`src/rtl/pipeline_hazard_ctrl_if.sv`:
```
// Purpose: signal bundle between the five-stage datapath and its hazard
//          controller. Clock and reset are kept outside as plain ports.
// Modports:
//   slave  - the controller: reads stage register/enable info, drives
//            write enables, bubble/flush, dmem_req, mem_error, counters
//   master - the datapath side (or a testbench): the mirror image
interface pipeline_hazard_ctrl_if #(
    parameter int REG_ADDR_W = 4,
    parameter int CNT_W      = 16
);
    logic [REG_ADDR_W-1:0] id_rn;
    logic [REG_ADDR_W-1:0] id_rm;
    logic [REG_ADDR_W-1:0] id_rd;
    logic                  id_use_rn;
    logic                  id_use_rm;
    logic                  id_use_rd;
    logic [REG_ADDR_W-1:0] ex_rd;
    logic                  ex_reg_write_enable;
    logic                  ex_mem_enable;
    logic                  ex_mem_rw;
    logic                  ex_branch_taken;
    logic                  mem_mem_enable;
    logic                  dmem_ready;
    logic                  err_clr;

    logic                  pc_write_enable;
    logic                  if_id_write_enable;
    logic                  if_id_flush;
    logic                  id_ex_write_enable;
    logic                  id_ex_bubble;
    logic                  ex_mem_write_enable;
    logic                  mem_wb_write_enable;
    logic                  dmem_req;
    logic                  mem_error;
    logic [CNT_W-1:0]      stall_count;
    logic [CNT_W-1:0]      flush_count;

    modport slave (
        input  id_rn, id_rm, id_rd, id_use_rn, id_use_rm, id_use_rd,
               ex_rd, ex_reg_write_enable, ex_mem_enable, ex_mem_rw,
               ex_branch_taken, mem_mem_enable, dmem_ready, err_clr,
        output pc_write_enable, if_id_write_enable, if_id_flush,
               id_ex_write_enable, id_ex_bubble, ex_mem_write_enable,
               mem_wb_write_enable, dmem_req, mem_error,
               stall_count, flush_count
    );

    modport master (
        output id_rn, id_rm, id_rd, id_use_rn, id_use_rm, id_use_rd,
               ex_rd, ex_reg_write_enable, ex_mem_enable, ex_mem_rw,
               ex_branch_taken, mem_mem_enable, dmem_ready, err_clr,
        input  pc_write_enable, if_id_write_enable, if_id_flush,
               id_ex_write_enable, id_ex_bubble, ex_mem_write_enable,
               mem_wb_write_enable, dmem_req, mem_error,
               stall_count, flush_count
    );
endinterface

```
`src/rtl/pipeline_hazard_ctrl.sv`:
```
// Purpose: pipeline sequencer for the five-stage ARM datapath. Handles
//          load-use stalls (1 cycle stall + ID/EX bubble), taken-branch
//          flushes, and whole-pipe freeze on data-memory wait states, with
//          a timeout FSM (RUN / MEM_WAIT / ERROR) and saturating stall and
//          flush event counters. Control outputs are combinational from
//          state and inputs, so they act in the same cycle.
// Ports:
//   clk    - system clock, rising edge
//   reset  - asynchronous, active-low reset
//   hz     - pipeline_hazard_ctrl_if.slave (stage info in, control out)
module pipeline_hazard_ctrl #(
    parameter int REG_ADDR_W  = 4,
    parameter int MEM_TIMEOUT = 16,
    parameter int CNT_W       = 16
) (
    input logic                  clk,
    input logic                  reset,
    pipeline_hazard_ctrl_if.slave hz
);
    localparam int WAIT_W = $clog2(MEM_TIMEOUT + 1);

    typedef enum logic [1:0] {
        ST_RUN,
        ST_MEM_WAIT,
        ST_ERROR
    } state_t;

    state_t            state;
    logic [WAIT_W-1:0] wait_cnt;
    logic [CNT_W-1:0]  stall_q;
    logic [CNT_W-1:0]  flush_q;

    logic [REG_ADDR_W-1:0] rn, rm, rd, exd;
    logic                  load_use;
    logic                  req_core;
    logic                  freeze;

    // Control word before reset gating; the counters and FSM use this
    // version so reset never feeds the D side of its own flops.
    logic pc_we, if_id_we, if_id_fl, id_ex_we, id_ex_bub, ex_mem_we, mem_wb_we;

    assign rn  = hz.id_rn;
    assign rm  = hz.id_rm;
    assign rd  = hz.id_rd;
    assign exd = hz.ex_rd;

    assign load_use = hz.ex_mem_enable & ~hz.ex_mem_rw & hz.ex_reg_write_enable &
                      ((hz.id_use_rn & (rn == exd)) |
                       (hz.id_use_rm & (rm == exd)) |
                       (hz.id_use_rd & (rd == exd)));

    assign req_core = hz.mem_mem_enable & (state != ST_ERROR);
    assign freeze   = req_core & ~hz.dmem_ready;

    always_comb begin
        pc_we     = 1'b0;
        if_id_we  = 1'b0;
        if_id_fl  = 1'b0;
        id_ex_we  = 1'b0;
        id_ex_bub = 1'b0;
        ex_mem_we = 1'b0;
        mem_wb_we = 1'b0;
        if (state == ST_ERROR) begin
            id_ex_bub = 1'b1;
        end else if (freeze) begin
            // whole pipe holds; a branch in EX stays put and is taken on release
        end else if (hz.ex_branch_taken) begin
            pc_we     = 1'b1;
            if_id_we  = 1'b1;
            if_id_fl  = 1'b1;
            id_ex_we  = 1'b1;
            id_ex_bub = 1'b1;
            ex_mem_we = 1'b1;
            mem_wb_we = 1'b1;
        end else if (load_use) begin
            id_ex_we  = 1'b1;
            id_ex_bub = 1'b1;
            ex_mem_we = 1'b1;
            mem_wb_we = 1'b1;
        end else begin
            pc_we     = 1'b1;
            if_id_we  = 1'b1;
            id_ex_we  = 1'b1;
            ex_mem_we = 1'b1;
            mem_wb_we = 1'b1;
        end
    end

    // While reset is held the pipe loads NOPs and nothing advances.
    assign hz.pc_write_enable     = pc_we     & reset;
    assign hz.if_id_write_enable  = if_id_we  & reset;
    assign hz.if_id_flush         = if_id_fl  & reset;
    assign hz.id_ex_write_enable  = id_ex_we  & reset;
    assign hz.id_ex_bubble        = id_ex_bub | ~reset;
    assign hz.ex_mem_write_enable = ex_mem_we & reset;
    assign hz.mem_wb_write_enable = mem_wb_we & reset;
    assign hz.dmem_req            = req_core  & reset;
    assign hz.mem_error           = (state == ST_ERROR);
    assign hz.stall_count         = stall_q;
    assign hz.flush_count         = flush_q;

    always_ff @(posedge clk or negedge reset) begin
        if (!reset) begin
            state    <= ST_RUN;
            wait_cnt <= '0;
            stall_q  <= '0;
            flush_q  <= '0;
        end else begin
            case (state)
                ST_RUN: begin
                    if (freeze) begin
                        state    <= ST_MEM_WAIT;
                        wait_cnt <= WAIT_W'(1);
                    end
                end
                ST_MEM_WAIT: begin
                    if (!freeze) begin
                        state    <= ST_RUN;
                        wait_cnt <= '0;
                    end else begin
                        // wait_cnt counts freeze cycles completed; the one
                        // that reaches MEM_TIMEOUT moves to ERROR
                        wait_cnt <= wait_cnt + 1'b1;
                        if (wait_cnt == WAIT_W'(MEM_TIMEOUT - 1)) begin
                            state <= ST_ERROR;
                        end
                    end
                end
                ST_ERROR: begin
                    if (hz.err_clr) begin
                        state    <= ST_RUN;
                        wait_cnt <= '0;
                    end
                end
                default: begin
                    state    <= ST_RUN;
                    wait_cnt <= '0;
                end
            endcase

            if (!pc_we && (state != ST_ERROR) && (stall_q != '1)) begin
                stall_q <= stall_q + 1'b1;
            end
            if (if_id_fl && (flush_q != '1)) begin
                flush_q <= flush_q + 1'b1;
            end
        end
    end
endmodule
```
`src/flat_wrapper.sv`:
```
// flat-port wrapper written by rule: the top's interface ports become plain ports
module pipeline_hazard_ctrl_flat 
#(
    parameter int REG_ADDR_W  = 4,
    parameter int MEM_TIMEOUT = 16,
    parameter int CNT_W       = 16
)
  (clk, reset, hz_id_rn, hz_id_rm, hz_id_rd, hz_id_use_rn, hz_id_use_rm, hz_id_use_rd, hz_ex_rd, hz_ex_reg_write_enable, hz_ex_mem_enable, hz_ex_mem_rw, hz_ex_branch_taken, hz_mem_mem_enable, hz_dmem_ready, hz_err_clr, hz_pc_write_enable, hz_if_id_write_enable, hz_if_id_flush, hz_id_ex_write_enable, hz_id_ex_bubble, hz_ex_mem_write_enable, hz_mem_wb_write_enable, hz_dmem_req, hz_mem_error, hz_stall_count, hz_flush_count);
  pipeline_hazard_ctrl_if #(.REG_ADDR_W(REG_ADDR_W), .CNT_W(CNT_W)) hz_i ();
  input logic clk;
  input logic reset;
  input wire logic [$bits(hz_i.id_rn)-1:0] hz_id_rn;
  input wire logic [$bits(hz_i.id_rm)-1:0] hz_id_rm;
  input wire logic [$bits(hz_i.id_rd)-1:0] hz_id_rd;
  input wire logic [$bits(hz_i.id_use_rn)-1:0] hz_id_use_rn;
  input wire logic [$bits(hz_i.id_use_rm)-1:0] hz_id_use_rm;
  input wire logic [$bits(hz_i.id_use_rd)-1:0] hz_id_use_rd;
  input wire logic [$bits(hz_i.ex_rd)-1:0] hz_ex_rd;
  input wire logic [$bits(hz_i.ex_reg_write_enable)-1:0] hz_ex_reg_write_enable;
  input wire logic [$bits(hz_i.ex_mem_enable)-1:0] hz_ex_mem_enable;
  input wire logic [$bits(hz_i.ex_mem_rw)-1:0] hz_ex_mem_rw;
  input wire logic [$bits(hz_i.ex_branch_taken)-1:0] hz_ex_branch_taken;
  input wire logic [$bits(hz_i.mem_mem_enable)-1:0] hz_mem_mem_enable;
  input wire logic [$bits(hz_i.dmem_ready)-1:0] hz_dmem_ready;
  input wire logic [$bits(hz_i.err_clr)-1:0] hz_err_clr;
  output wire logic [$bits(hz_i.pc_write_enable)-1:0] hz_pc_write_enable;
  output wire logic [$bits(hz_i.if_id_write_enable)-1:0] hz_if_id_write_enable;
  output wire logic [$bits(hz_i.if_id_flush)-1:0] hz_if_id_flush;
  output wire logic [$bits(hz_i.id_ex_write_enable)-1:0] hz_id_ex_write_enable;
  output wire logic [$bits(hz_i.id_ex_bubble)-1:0] hz_id_ex_bubble;
  output wire logic [$bits(hz_i.ex_mem_write_enable)-1:0] hz_ex_mem_write_enable;
  output wire logic [$bits(hz_i.mem_wb_write_enable)-1:0] hz_mem_wb_write_enable;
  output wire logic [$bits(hz_i.dmem_req)-1:0] hz_dmem_req;
  output wire logic [$bits(hz_i.mem_error)-1:0] hz_mem_error;
  output wire logic [$bits(hz_i.stall_count)-1:0] hz_stall_count;
  output wire logic [$bits(hz_i.flush_count)-1:0] hz_flush_count;
  assign hz_i.id_rn = hz_id_rn;
  assign hz_i.id_rm = hz_id_rm;
  assign hz_i.id_rd = hz_id_rd;
  assign hz_i.id_use_rn = hz_id_use_rn;
  assign hz_i.id_use_rm = hz_id_use_rm;
  assign hz_i.id_use_rd = hz_id_use_rd;
  assign hz_i.ex_rd = hz_ex_rd;
  assign hz_i.ex_reg_write_enable = hz_ex_reg_write_enable;
  assign hz_i.ex_mem_enable = hz_ex_mem_enable;
  assign hz_i.ex_mem_rw = hz_ex_mem_rw;
  assign hz_i.ex_branch_taken = hz_ex_branch_taken;
  assign hz_i.mem_mem_enable = hz_mem_mem_enable;
  assign hz_i.dmem_ready = hz_dmem_ready;
  assign hz_i.err_clr = hz_err_clr;
  assign hz_pc_write_enable = hz_i.pc_write_enable;
  assign hz_if_id_write_enable = hz_i.if_id_write_enable;
  assign hz_if_id_flush = hz_i.if_id_flush;
  assign hz_id_ex_write_enable = hz_i.id_ex_write_enable;
  assign hz_id_ex_bubble = hz_i.id_ex_bubble;
  assign hz_ex_mem_write_enable = hz_i.ex_mem_write_enable;
  assign hz_mem_wb_write_enable = hz_i.mem_wb_write_enable;
  assign hz_dmem_req = hz_i.dmem_req;
  assign hz_mem_error = hz_i.mem_error;
  assign hz_stall_count = hz_i.stall_count;
  assign hz_flush_count = hz_i.flush_count;
  pipeline_hazard_ctrl #(.REG_ADDR_W(REG_ADDR_W), .MEM_TIMEOUT(MEM_TIMEOUT), .CNT_W(CNT_W)) u_core (.clk(clk), .reset(reset), .hz(hz_i));
endmodule
```
`config.mk`:
```
export PLATFORM = ihp-sg13g2
export DESIGN_NAME = pipeline_hazard_ctrl_flat
export DESIGN_NICKNAME = d
export VERILOG_FILES = /design/src/rtl/pipeline_hazard_ctrl_if.sv /design/src/rtl/pipeline_hazard_ctrl.sv /design/src/flat_wrapper.sv
export SDC_FILE = /design/constraint.sdc
export NUM_CORES = 1
export LEC_CHECK = 0
export BUFFER_PORTS_ARGS = -buffer_cell sg13g2_buf_2
export CORE_MARGIN = 22
export CORE_UTILIZATION = 35
export DETAILED_ROUTE_END_ITERATION = 8
export GPL_ROUTABILITY_DRIVEN = 0
export HOLD_SLACK_MARGIN = 0.08
export PLACE_DENSITY = 0.71
export SKIP_CTS_REPAIR_TIMING = 1
export SYNTH_ARGS = -nofsm -noshare
export SYNTH_HDL_FRONTEND = slang
export SYNTH_SLANG_ARGS = --single-unit
```
`constraint.sdc`:
```
create_clock -name clk -period 1.25 [get_ports clk]
set_input_delay 0.25 -clock clk [delete_from_list [all_inputs] [get_ports clk]]
set_output_delay 0.25 -clock clk [all_outputs]
set_load 0.03 [all_outputs]
```
Yosys cells after proc, flatten, opt, wreduce, memory -nomap -nowiden
Index checks and enable logic that the tools add are counted.

Output and inout port bits: 41. Register bits: 39. Input bits: 28.

Eq/ne operators: 12. Add/subtract/negate cells: 3. Reduce and logical (&&, ||, !) cells: 7. Muxes and demuxes: 22. Bitwise gates (word level): 18.

Operators by type and width (number): $add 16x1->16 const B (2); $ne 16x16->1 const B (2); $mux 5 (3); $pmux 5 s3 (1); $mux 1 (13); $and 1x1->1 (12); $eq 4x4->1 (3); $mux 2 (4); $pmux 2 s3 (1); $add 5x1->5 const B (1); $eq 5x4->1 const B (1); $ne 2x2->1 const B (2); $logic_and 1x1->1 (3); $ne 3x3->1 const B (1); $not 1->1 (3); $or 1x1->1 (3); $reduce_and 3->1 (1); $eq 2x1->1 const B (1); $eq 2x2->1 const B (1); $logic_not 2->1 (1); $ne 2x1->1 const B (1); $reduce_and 2->1 (1); $logic_not 1->1 (1).

Depth between registers and ports, before layout
Gate-level depths: netlist of run 1.

Depth after elaboration: 12. Mapped depth: 8. Mapped depth without buffers: 7.

Worst setup path after synthesis of run 1
No wires, ideal clock.

Path kind: flip-flop to flip-flop. Start point: register u_core.flush_q[2] (netlist: u_core.hz.flush_count[2]). End point: register u_core.flush_q[14] (netlist: u_core.hz.flush_count[14]). Cell stages (with the launch flop): 7. Data arrival time: 1.231 ns. Clock period less this slack: 1.351 ns. Path slack: -0.101 ns. Data required time: 1.129 ns. Cell sequence: dfrbpq_1 > and3_1 > nand4_1 > nor4_1 > and2_2 > nand2_1 > mux2_1.

Word-level cells in the longest chain between the ends: 2. Elaborated cells between the ends (all ways): 3. Those cells by class: add/sub (1); eq/ne (1); reduce/logical (1).

RTL lines: from (decl) (line pipeline_hazard_ctrl.sv:31) `logic [CNT_W-1:0] flush_q;`; from (signal assigned) (line pipeline_hazard_ctrl.sv:145) `flush_q <= flush_q + 1'b1;`; branches (longest 2 deep; another with $add 16x1->16).

Parallel ways; which one is timed is not known. A chain may end at the register's enable or synchronous reset.

Worst setup path in the final report of run 1
Start point: input hz_ex_rd[1]. End point: output hz_if_id_write_enable.

Word-level cells in the longest chain between the ends: 10. Elaborated cells between the ends (all ways): 14. Those cells by class: eq/ne (3); mux (4); bitwise (7).

RTL lines: from (decl) (line flat_wrapper.sv:18) `input wire logic [$bits(hz_i.ex_rd)-1:0] hz_ex_rd;`; $eq 4x4->1 (on tied branches) (line pipeline_hazard_ctrl.sv:48, pipeline_hazard_ctrl.sv:49); $and 1x1->1 (on tied branches) (line pipeline_hazard_ctrl.sv:48, pipeline_hazard_ctrl.sv:49); $or 1x1->1 (line pipeline_hazard_ctrl.sv:48) `((hz.id_use_rn & (rn == exd)) |`; $or 1x1->1 (*) (line pipeline_hazard_ctrl.sv:49) `(hz.id_use_rm & (rm == exd)) |`; $and 1x1->1 (*) (line pipeline_hazard_ctrl.sv:47) `assign load_use = hz.ex_mem_enable & ~hz.ex_mem_rw & hz.ex_reg_write_enable &`; $mux 1 (*) (line pipeline_hazard_ctrl.sv:75) `end else if (load_use) begin`; $mux 1 (*) (line pipeline_hazard_ctrl.sv:67) `end else if (hz.ex_branch_taken) begin`; $mux 1 (*) (line pipeline_hazard_ctrl.sv:65) `end else if (freeze) begin`; $mux 1 (*) (line pipeline_hazard_ctrl.sv:63) `if (state == ST_ERROR) begin`; $and 1x1->1 (*) (line pipeline_hazard_ctrl.sv:91) `assign hz.if_id_write_enable = if_id_we & reset;`; to (decl) (line flat_wrapper.sv:27) `output wire logic [$bits(hz_i.if_id_write_enable)-1:0] hz_if_id_write_enable;`.

Every way passes the cells marked *; elsewhere a longest branch is shown, timed or not.

==> results of run 1 <==
metrics by stage:
stage               std cells  total power, mW  setup slack [ns]
finish                    333             3.60           -0.0821
global route              333             3.75            -0.118
CTS                       321             3.56            -0.145
detailed placement        306             2.95            -0.182
global placement          306             2.93            -0.131
floorplan                 214             2.61           -0.0103
cells by family (layout without fill, tap and decap cells):
family / count (synthesis) / count (layout) / share of synthesized area, %
simple gates: 102 / 102 / 25.5
mux: 9 / 9 / 4.44
xor+xnor: 29 / 29 / 11.2
compound gates: 21 / 21 / 5.69
flops: 39 / 39 / 50.8
buf+inv: 14 / 133 / 2.46
worst max path at each step:
stage                              from                        end  slack (ns)  cells after the start
5_1_grt                     hz_ex_rd[1]      hz_if_id_write_enable       -0.12                      9
6_report                    hz_ex_rd[1]      hz_if_id_write_enable       -0.08                      9
2_1_floorplan  u_core.hz.flush_count[3]   u_core.hz.flush_count[4]       -0.01                      7
3_5_place_dp                hz_ex_rd[3]  u_core.hz.stall_count[13]       -0.18                      8
4_1_cts                     hz_ex_rd[3]      hz_if_id_write_enable       -0.14                      9
3_3_place_gp                hz_ex_rd[3]  u_core.hz.stall_count[14]       -0.13                      8
cells in the mapped netlist, types with 3 or more instances:
| master | number | area share, % |
|---|---|---|
| sg13g2_nand2_1 | 27 | 5.2 |
| sg13g2_nor2b_1 | 4 | 0.96 |
| sg13g2_buf_1 | 4 | 0.77 |
| sg13g2_o21ai_1 | 11 | 2.7 |
| sg13g2_nor4_2 | 3 | 1.7 |
| sg13g2_and3_1 | 5 | 1.7 |
| sg13g2_a22oi_1 | 3 | 0.86 |
| sg13g2_xnor2_1 | 15 | 5.8 |
| sg13g2_mux2_1 | 7 | 3.4 |
| sg13g2_nor2_1 | 12 | 2.3 |
| sg13g2_nor3_1 | 6 | 1.4 |
| sg13g2_nand3_1 | 13 | 3.1 |
| sg13g2_inv_1 | 9 | 1.3 |
| sg13g2_xor2_1 | 14 | 5.4 |
| sg13g2_nand2b_1 | 9 | 2.2 |
| sg13g2_a21oi_1 | 3 | 0.72 |
| sg13g2_and2_1 | 6 | 1.4 |
| sg13g2_dfrbpq_1 | 39 | 51 |
| sg13g2_nand4_1 | 7 | 2.0 |
per-layer routing:
layer,vias to the layer above,global-route usage (%),share of wire (%)
Metal1,997,-,-
Metal2,803,11.8,53
Metal3,22,8.49,46
Metal4,0,0,0.96
Metal5,-,0,0
power by group through the flow:
stage               Clock [mW]  Sequential [mW]  Combinational [mW]
finish                   0.607             2.15               0.840
global route             0.680             2.18               0.897
CTS                      0.624             2.16               0.775
detailed placement           0             2.18               0.771
global placement             0             2.17               0.760
floorplan                    0             2.37               0.238
registers in the layout (all words and copies together) (netlist names):
signal / cells
u_core.state: 2
u_core.hz.flush_count: 16
u_core.hz.stall_count: 16
u_core.wait_cnt: 5
critical path, delay by kind of cell:
family / cells / cell delay [ns]
AO/OA/AOI/OAI: 2 / 0.20
buffers and inverters: 3 / 0.25
AND/OR/NAND/NOR: 4 / 0.39
layout make-up:
cell class / count / area, sq um / area share [%]
sequential: 39 / 1920 / 38.3
multi-input combinational: 161 / 1830 / 36.5
timing repair buffer: 109 / 1050 / 20.8
clock buffer: 14 / 167 / 3.32
inverter: 9 / 49.0 / 0.975
clock inverter: 1 / 5.44 / 0.108
==> run_summary.xml, run 1 <==
<?xml version="1.0" encoding="UTF-8"?>
<metrics>
  <group name="floorplanning">
    <metric name="io_pins" unit="">69</metric>
    <metric name="design.die.area" unit="sq mm">0.0218</metric>
    <metric name="coreArea" unit="sq mm">0.0105</metric>
    <metric name="std_cell_rows" unit="">27</metric>
    <metric name="initial_utilization" unit="%">35.7</metric>
    <metric name="well_tap_count" unit="">0</metric>
    <metric name="floorplan.die.height" unit="um">148</metric>
    <metric name="horizontal_extent_of_the_die" unit="um">148</metric>
  </group>
  <group name="setup_path">
    <metric name="crit_required" unit="ns">1.00</metric>
    <metric name="path_class" unit="">in -&gt; out</metric>
    <metric name="worstPathMaxFanout" unit="">4</metric>
    <metric name="worstSetupEndpointType" unit="">primary output</metric>
    <metric name="worst_r2r_endpoint" unit="">u_core.hz.stall_count[14]</metric>
    <metric name="ff2ff_path_depth" unit="">6</metric>
    <metric name="arrival_time_worst_endpoint" unit="ns">1.08</metric>
    <metric name="max_stage_delay" unit="ns">0.14</metric>
    <metric name="critPathLaunchType" unit="">input pin</metric>
    <metric name="r2r_start" unit="">u_core.hz.stall_count[1]</metric>
    <metric name="setup.reg_to_reg.worst_slack" unit="ns">0.06</metric>
    <metric name="worstPathCellList" unit="">buf_16 -&gt; nor2b_2 -&gt; nor4_2 -&gt; a22oi_1 -&gt; a21oi_2 -&gt; buf_2 -&gt; nand2b_1 -&gt; and2_2 -&gt; buf_4</metric>
    <metric name="critical_path.slowest_cell" unit="">sg13g2_nor4_2</metric>
  </group>
  <group name="route">
    <metric name="number_of_drc_violations_after_detailed_routing_iteration_0" unit="">90</metric>
    <metric name="vias" unit="">1822</metric>
    <metric name="metal3_wirelength" unit="um">3860</metric>
    <metric name="drc" unit="">0</metric>
    <metric name="metal2_length" unit="um">4400</metric>
    <metric name="wirelength" unit="um">8350</metric>
    <metric name="drt.antenna.violating_nets" unit="">0</metric>
    <metric name="routedWlPerCell" unit="um">25.1</metric>
    <metric name="via_per_inst" unit="">5.47</metric>
    <metric name="drt-pass1-iter-count" unit="">4</metric>
    <metric name="wl_metal4" unit="um">80</metric>
  </group>
  <group name="power">
    <metric name="switching_power" unit="mW">0.920</metric>
    <metric name="vdd.ir_drop.worst" unit="uV">9010</metric>
    <metric name="power_per_cell_area" unit="mW/mm^2">717</metric>
    <metric name="cellLeakagePower" unit="nW">370</metric>
    <metric name="sw_frac_of_total" unit="%">25.5</metric>
    <metric name="seq_power_share" unit="%">59.8</metric>
    <metric name="power_frac_comb" unit="%">23.3</metric>
    <metric name="share_clk_of_total_power" unit="%">16.9</metric>
    <metric name="power_report.internal_total" unit="mW">2.68</metric>
  </group>
  <group name="synth">
    <metric name="yosys_warnings" unit="">1</metric>
    <metric name="netlist_area" unit="sq mm">0.00376</metric>
    <metric name="yosys_register_bits" unit="">39</metric>
    <metric name="syn-num-nets" unit="">242</metric>
    <metric name="synth_cells" unit="">214</metric>
    <metric name="synth_top_flop_cell" unit="">sg13g2_dfrbpq_1</metric>
    <metric name="synth.yosys.seq_area_share" unit="%">50.8</metric>
    <metric name="syn_avg_cell_area" unit="sq um">17.6</metric>
    <metric name="number_of_different_library_cells_in_the_post_synthesis_netlist" unit="">30</metric>
  </group>
  <group name="grt">
    <metric name="grt.total_usage" unit="%">4.97</metric>
    <metric name="grt_max_degree" unit="">9</metric>
    <metric name="grt_antenna_before_repair" unit="">0</metric>
    <metric name="vias_in_the_first_global_route" unit="">1883</metric>
    <metric name="grt_pass1_wl" unit="um">11900</metric>
    <metric name="overflow" unit="">0</metric>
  </group>
  <group name="final_layout">
    <metric name="nets" unit="">357</metric>
    <metric name="fill_cells" unit="">630</metric>
    <metric name="fin_area" unit="sq mm">0.00502</metric>
    <metric name="antennaDiodeCount" unit="">0</metric>
    <metric name="post_route_cells_drive_above_1_share" unit="%">34.5</metric>
    <metric name="layout.core_utilization" unit="%">47.7</metric>
    <metric name="final_cell_mix" unit="">sg13g2_buf_2 (66), sg13g2_buf_1 (40), sg13g2_dfrbpq_1 (32)</metric>
    <metric name="areaGrowthSynthToFinish" unit="%">33.5</metric>
    <metric name="layout_commonest_cell" unit="">sg13g2_buf_2</metric>
  </group>
  <group name="sta">
    <metric name="worstMarginPinSlew" unit="ns">0.220</metric>
    <metric name="final_critical_path_setup_slack" unit="ns">-0.0821</metric>
    <metric name="fanout_violations" unit="">0</metric>
    <metric name="hold_viol_final" unit="">0</metric>
    <metric name="min_clock_period_post_route" unit="ns">1.33</metric>
    <metric name="fin_tns_setup" unit="ns">-0.199</metric>
    <metric name="unrepaired_setup_endpoints_after_global_routing" unit="">yes</metric>
    <metric name="fin_skew" unit="ns">0.00455</metric>
    <metric name="relSlewSlack" unit="%">91.2</metric>
    <metric name="fin_crit_sh" unit="%">107</metric>
    <metric name="achievable-frequency" unit="MHz">751</metric>
    <metric name="timing_max_transition_violations_final" unit="">0</metric>
    <metric name="timing.final.setup_violations" unit="">3</metric>
    <metric name="timing.hold.ws" unit="ns">0.165</metric>
  </group>
  <group name="clock_tree">
    <metric name="cts-buffers-inserted" unit="">9</metric>
    <metric name="cts_buffer_depth" unit="">2</metric>
    <metric name="clock_sinks" unit="">39</metric>
    <metric name="clockRootBuffer" unit="">sg13g2_buf_4</metric>
    <metric name="cts-htree-levels" unit="">3</metric>
    <metric name="cts_tree" unit="">built</metric>
    <metric name="cts.reportedPaths.clkPinSlew" unit="ns">0.04</metric>
    <metric name="clk_latency_worst_skew_pair" unit="ns">0.23</metric>
  </group>
  <group name="hold_path">
    <metric name="worstHoldPathCells" unit="">2</metric>
    <metric name="hold_crit_path_type" unit="">in -&gt; reg</metric>
    <metric name="holdCritStartpoint" unit="">hz_err_clr</metric>
    <metric name="endpoint_worst_hold" unit="">u_core.state[1]</metric>
  </group>
  <group name="placed_design">
    <metric name="hpwlAfterDp" unit="um">6380</metric>
    <metric name="placed_cell_area" unit="sq mm">0.00459</metric>
    <metric name="buffer_ports.inserted" unit="">68</metric>
  </group>
  <group name="run_status">
    <metric name="run_status" unit="">finished with violations</metric>
    <metric name="failed_checks" unit="">setup timing</metric>
  </group>
  <group name="run">
    <metric name="drv.max_cap_violation_count" unit="">0</metric>
  </group>
</metrics>
Power figures use the tool's default switching activity.
==> run 2: changes to the inputs <==
Settings changed: CELL_PAD_IN_SITES_DETAIL_PLACEMENT set to 1, CELL_PAD_IN_SITES_GLOBAL_PLACEMENT set to 1, PLACE_DENSITY 0.71 to 0.85.
==> run_summary.xml, run 2 (synthesis results as in run 1) <==
<?xml version="1.0" encoding="UTF-8"?>
<metrics>
  <group name="run_status">
    <metric name="run_status" unit="">finished with violations</metric>
    <metric name="failed_checks" unit="">setup timing</metric>
  </group>
  <group name="floorplanning">
    <metric name="initial_utilization" unit="%">35.7</metric>
    <metric name="horizontal_extent_of_the_die" unit="um">148</metric>
    <metric name="std_cell_rows" unit="">27</metric>
    <metric name="floorplan.die.height" unit="um">148</metric>
    <metric name="well_tap_count" unit="">0</metric>
    <metric name="io_pins" unit="">69</metric>
    <metric name="coreArea" unit="sq mm">0.0105</metric>
    <metric name="design.die.area" unit="sq mm">0.0218</metric>
  </group>
  <group name="sta">
    <metric name="timing.final.setup_violations" unit="">3</metric>
    <metric name="relSlewSlack" unit="%">91.0</metric>
    <metric name="fin_crit_sh" unit="%">111</metric>
    <metric name="fin_skew" unit="ns">0.00674</metric>
    <metric name="fanout_violations" unit="">0</metric>
    <metric name="min_clock_period_post_route" unit="ns">1.39</metric>
    <metric name="achievable-frequency" unit="MHz">718</metric>
    <metric name="unrepaired_setup_endpoints_after_global_routing" unit="">yes</metric>
    <metric name="hold_viol_final" unit="">0</metric>
    <metric name="timing_max_transition_violations_final" unit="">0</metric>
    <metric name="worstMarginPinSlew" unit="ns">0.225</metric>
    <metric name="final_critical_path_setup_slack" unit="ns">-0.143</metric>
  </group>
  <group name="placed_design">
    <metric name="hpwlAfterDp" unit="um">7220</metric>
    <metric name="buffer_ports.inserted" unit="">68</metric>
    <metric name="placed_cell_area" unit="sq mm">0.00461</metric>
    <metric name="placedCellCount" unit="">309</metric>
  </group>
  <group name="power">
    <metric name="sw_frac_of_total" unit="%">25.8</metric>
    <metric name="power_report.internal_total" unit="mW">2.71</metric>
    <metric name="switching_power" unit="mW">0.940</metric>
    <metric name="vdd.ir_drop.worst" unit="uV">8680</metric>
    <metric name="power_per_cell_area" unit="mW/mm^2">713</metric>
    <metric name="share_clk_of_total_power" unit="%">16.6</metric>
    <metric name="cellLeakagePower" unit="nW">336</metric>
    <metric name="power_frac_comb" unit="%">24.9</metric>
    <metric name="finalPower" unit="mW">3.65</metric>
    <metric name="seq_power_share" unit="%">58.5</metric>
  </group>
  <group name="final_layout">
    <metric name="antennaDiodeCount" unit="">0</metric>
    <metric name="fill_cells" unit="">731</metric>
    <metric name="final_cell_mix" unit="">sg13g2_buf_2 (68), sg13g2_buf_1 (47), sg13g2_dfrbpq_1 (33)</metric>
    <metric name="nets" unit="">366</metric>
    <metric name="multi_input_area" unit="sq mm">0.00183</metric>
    <metric name="post_route_cells_drive_above_1_share" unit="%">33.9</metric>
    <metric name="layout_commonest_cell" unit="">sg13g2_buf_2</metric>
    <metric name="fin_area" unit="sq mm">0.00512</metric>
    <metric name="areaGrowthSynthToFinish" unit="%">36.0</metric>
    <metric name="final-instance-count-excl-fill" unit="">342</metric>
    <metric name="final-seq-area" unit="sq mm">0.00192</metric>
  </group>
  <group name="route">
    <metric name="metal3_wirelength" unit="um">4000</metric>
    <metric name="metal2_length" unit="um">5040</metric>
    <metric name="wirelength" unit="um">9100</metric>
    <metric name="drt.antenna.violating_nets" unit="">0</metric>
    <metric name="drc" unit="">0</metric>
    <metric name="wl_metal4" unit="um">45</metric>
    <metric name="routedWlPerCell" unit="um">26.6</metric>
    <metric name="number_of_drc_violations_after_detailed_routing_iteration_0" unit="">90</metric>
    <metric name="drt-pass1-iter-count" unit="">4</metric>
    <metric name="via_per_inst" unit="">5.49</metric>
    <metric name="vias" unit="">1879</metric>
  </group>
  <group name="grt">
    <metric name="grt_use_metal4" unit="%">0</metric>
    <metric name="grt_antenna_before_repair" unit="">0</metric>
    <metric name="grt.total_usage" unit="%">5.62</metric>
    <metric name="grt_use_metal2" unit="%">14.2</metric>
    <metric name="grt_pass1_wl" unit="um">13500</metric>
    <metric name="overflow" unit="">0</metric>
    <metric name="gr-usage-metal3" unit="%">8.96</metric>
    <metric name="vias_in_the_first_global_route" unit="">2054</metric>
    <metric name="grt_max_degree" unit="">9</metric>
    <metric name="busiest_metal_layer_after_global_routing" unit="">Metal2</metric>
  </group>
  <group name="clock_tree">
    <metric name="cts-buffers-inserted" unit="">9</metric>
    <metric name="cts_buffer_depth" unit="">2</metric>
    <metric name="clockRootBuffer" unit="">sg13g2_buf_4</metric>
    <metric name="clk_latency_worst_skew_pair" unit="ns">0.23</metric>
    <metric name="cts.reportedPaths.clkPinSlew" unit="ns">0.05</metric>
    <metric name="clock_sinks" unit="">39</metric>
    <metric name="cts-htree-levels" unit="">3</metric>
    <metric name="cts_tree" unit="">built</metric>
  </group>
  <group name="setup_path">
    <metric name="worstPathMaxFanout" unit="">3</metric>
    <metric name="path_class" unit="">in -&gt; out</metric>
    <metric name="arrival_time_worst_endpoint" unit="ns">1.14</metric>
    <metric name="worstSetupEndpointType" unit="">primary output</metric>
    <metric name="critPathLaunchType" unit="">input pin</metric>
    <metric name="crit_required" unit="ns">1.00</metric>
  </group>
  <group name="run">
    <metric name="drv.max_cap_violation_count" unit="">0</metric>
  </group>
  <group name="hold_path">
    <metric name="hold_crit_path_type" unit="">in -&gt; reg</metric>
  </group>
</metrics>
-- run 2: metrics by stage --
step | setup TNS (ns) | hold slack (ns) | worst slack (ns) | utilization, %
floorplan | -0.0371 | 0.271 | -0.0103 | -
global placement | -2.16 | 0.273 | -0.164 | 43.7
detailed placement | -2.63 | 0.284 | -0.199 | 43.7
CTS | -0.538 | 0.185 | -0.162 | 45.4
global route | -0.794 | 0.202 | -0.198 | 48.6
finish | -0.348 | 0.187 | -0.143 | 48.6
-- run 2: final cells by class --
cell class                 instances  area share [%]
clock buffer                      14            3.26
timing repair buffer             118            22.4
clock inverter                     1           0.106
sequential                        39            37.5
inverter                           9           0.957
multi-input combinational        161            35.8
-- run 2: final timing paths --
| kind | end | slack, ns | cells after the start | from |
|---|---|---|---|---|
| worst max-delay path | hz_id_ex_bubble | -0.14 | 9 | hz_ex_rd[2] |
| worst min-delay path | u_core.state[1] | 0.19 | 2 | hz_err_clr |
| worst max register to register | u_core.hz.flush_count[2] | 0 | 8 | u_core.hz.flush_count[4] |
| worst min register to register | u_core.hz.flush_count[11] | 0.30 | 1 | u_core.hz.flush_count[11] |
| max in group asynchronous | u_core.hz.stall_count[8] | 0.49 | 3 | reset |
| min in group asynchronous | u_core.state[0] | 0.26 | 1 | reset |
-- run 2: per-layer routing --
layer | up-vias | part of all wire (%)
Metal1 | 1019 | -
Metal3 | 10 | 44
Metal5 | - | 0.077
Metal4 | 2 | 0.49
Metal2 | 848 | 55
-- run 2: worst max-delay path, cell delays in order --
cell and delay, ns:
sg13g2_buf_16 0.05, sg13g2_xor2_1 0.14, sg13g2_nor4_2 0.07, sg13g2_a22oi_1 0.10, sg13g2_a21oi_2 0.09, sg13g2_buf_2 0.09, sg13g2_o21ai_1 0.12, sg13g2_nand3_1 0.11
sg13g2_buf_2 0.13
-- run 2: power groups by stage --
stage	Combinational (mW)	Sequential [mW]	Clock, mW
floorplan	0.238	2.37	0
global placement	0.785	2.16	0
detailed placement	0.799	2.18	0
CTS	0.804	2.16	0.618
finish	0.909	2.14	0.605
global route	0.982	2.16	0.670
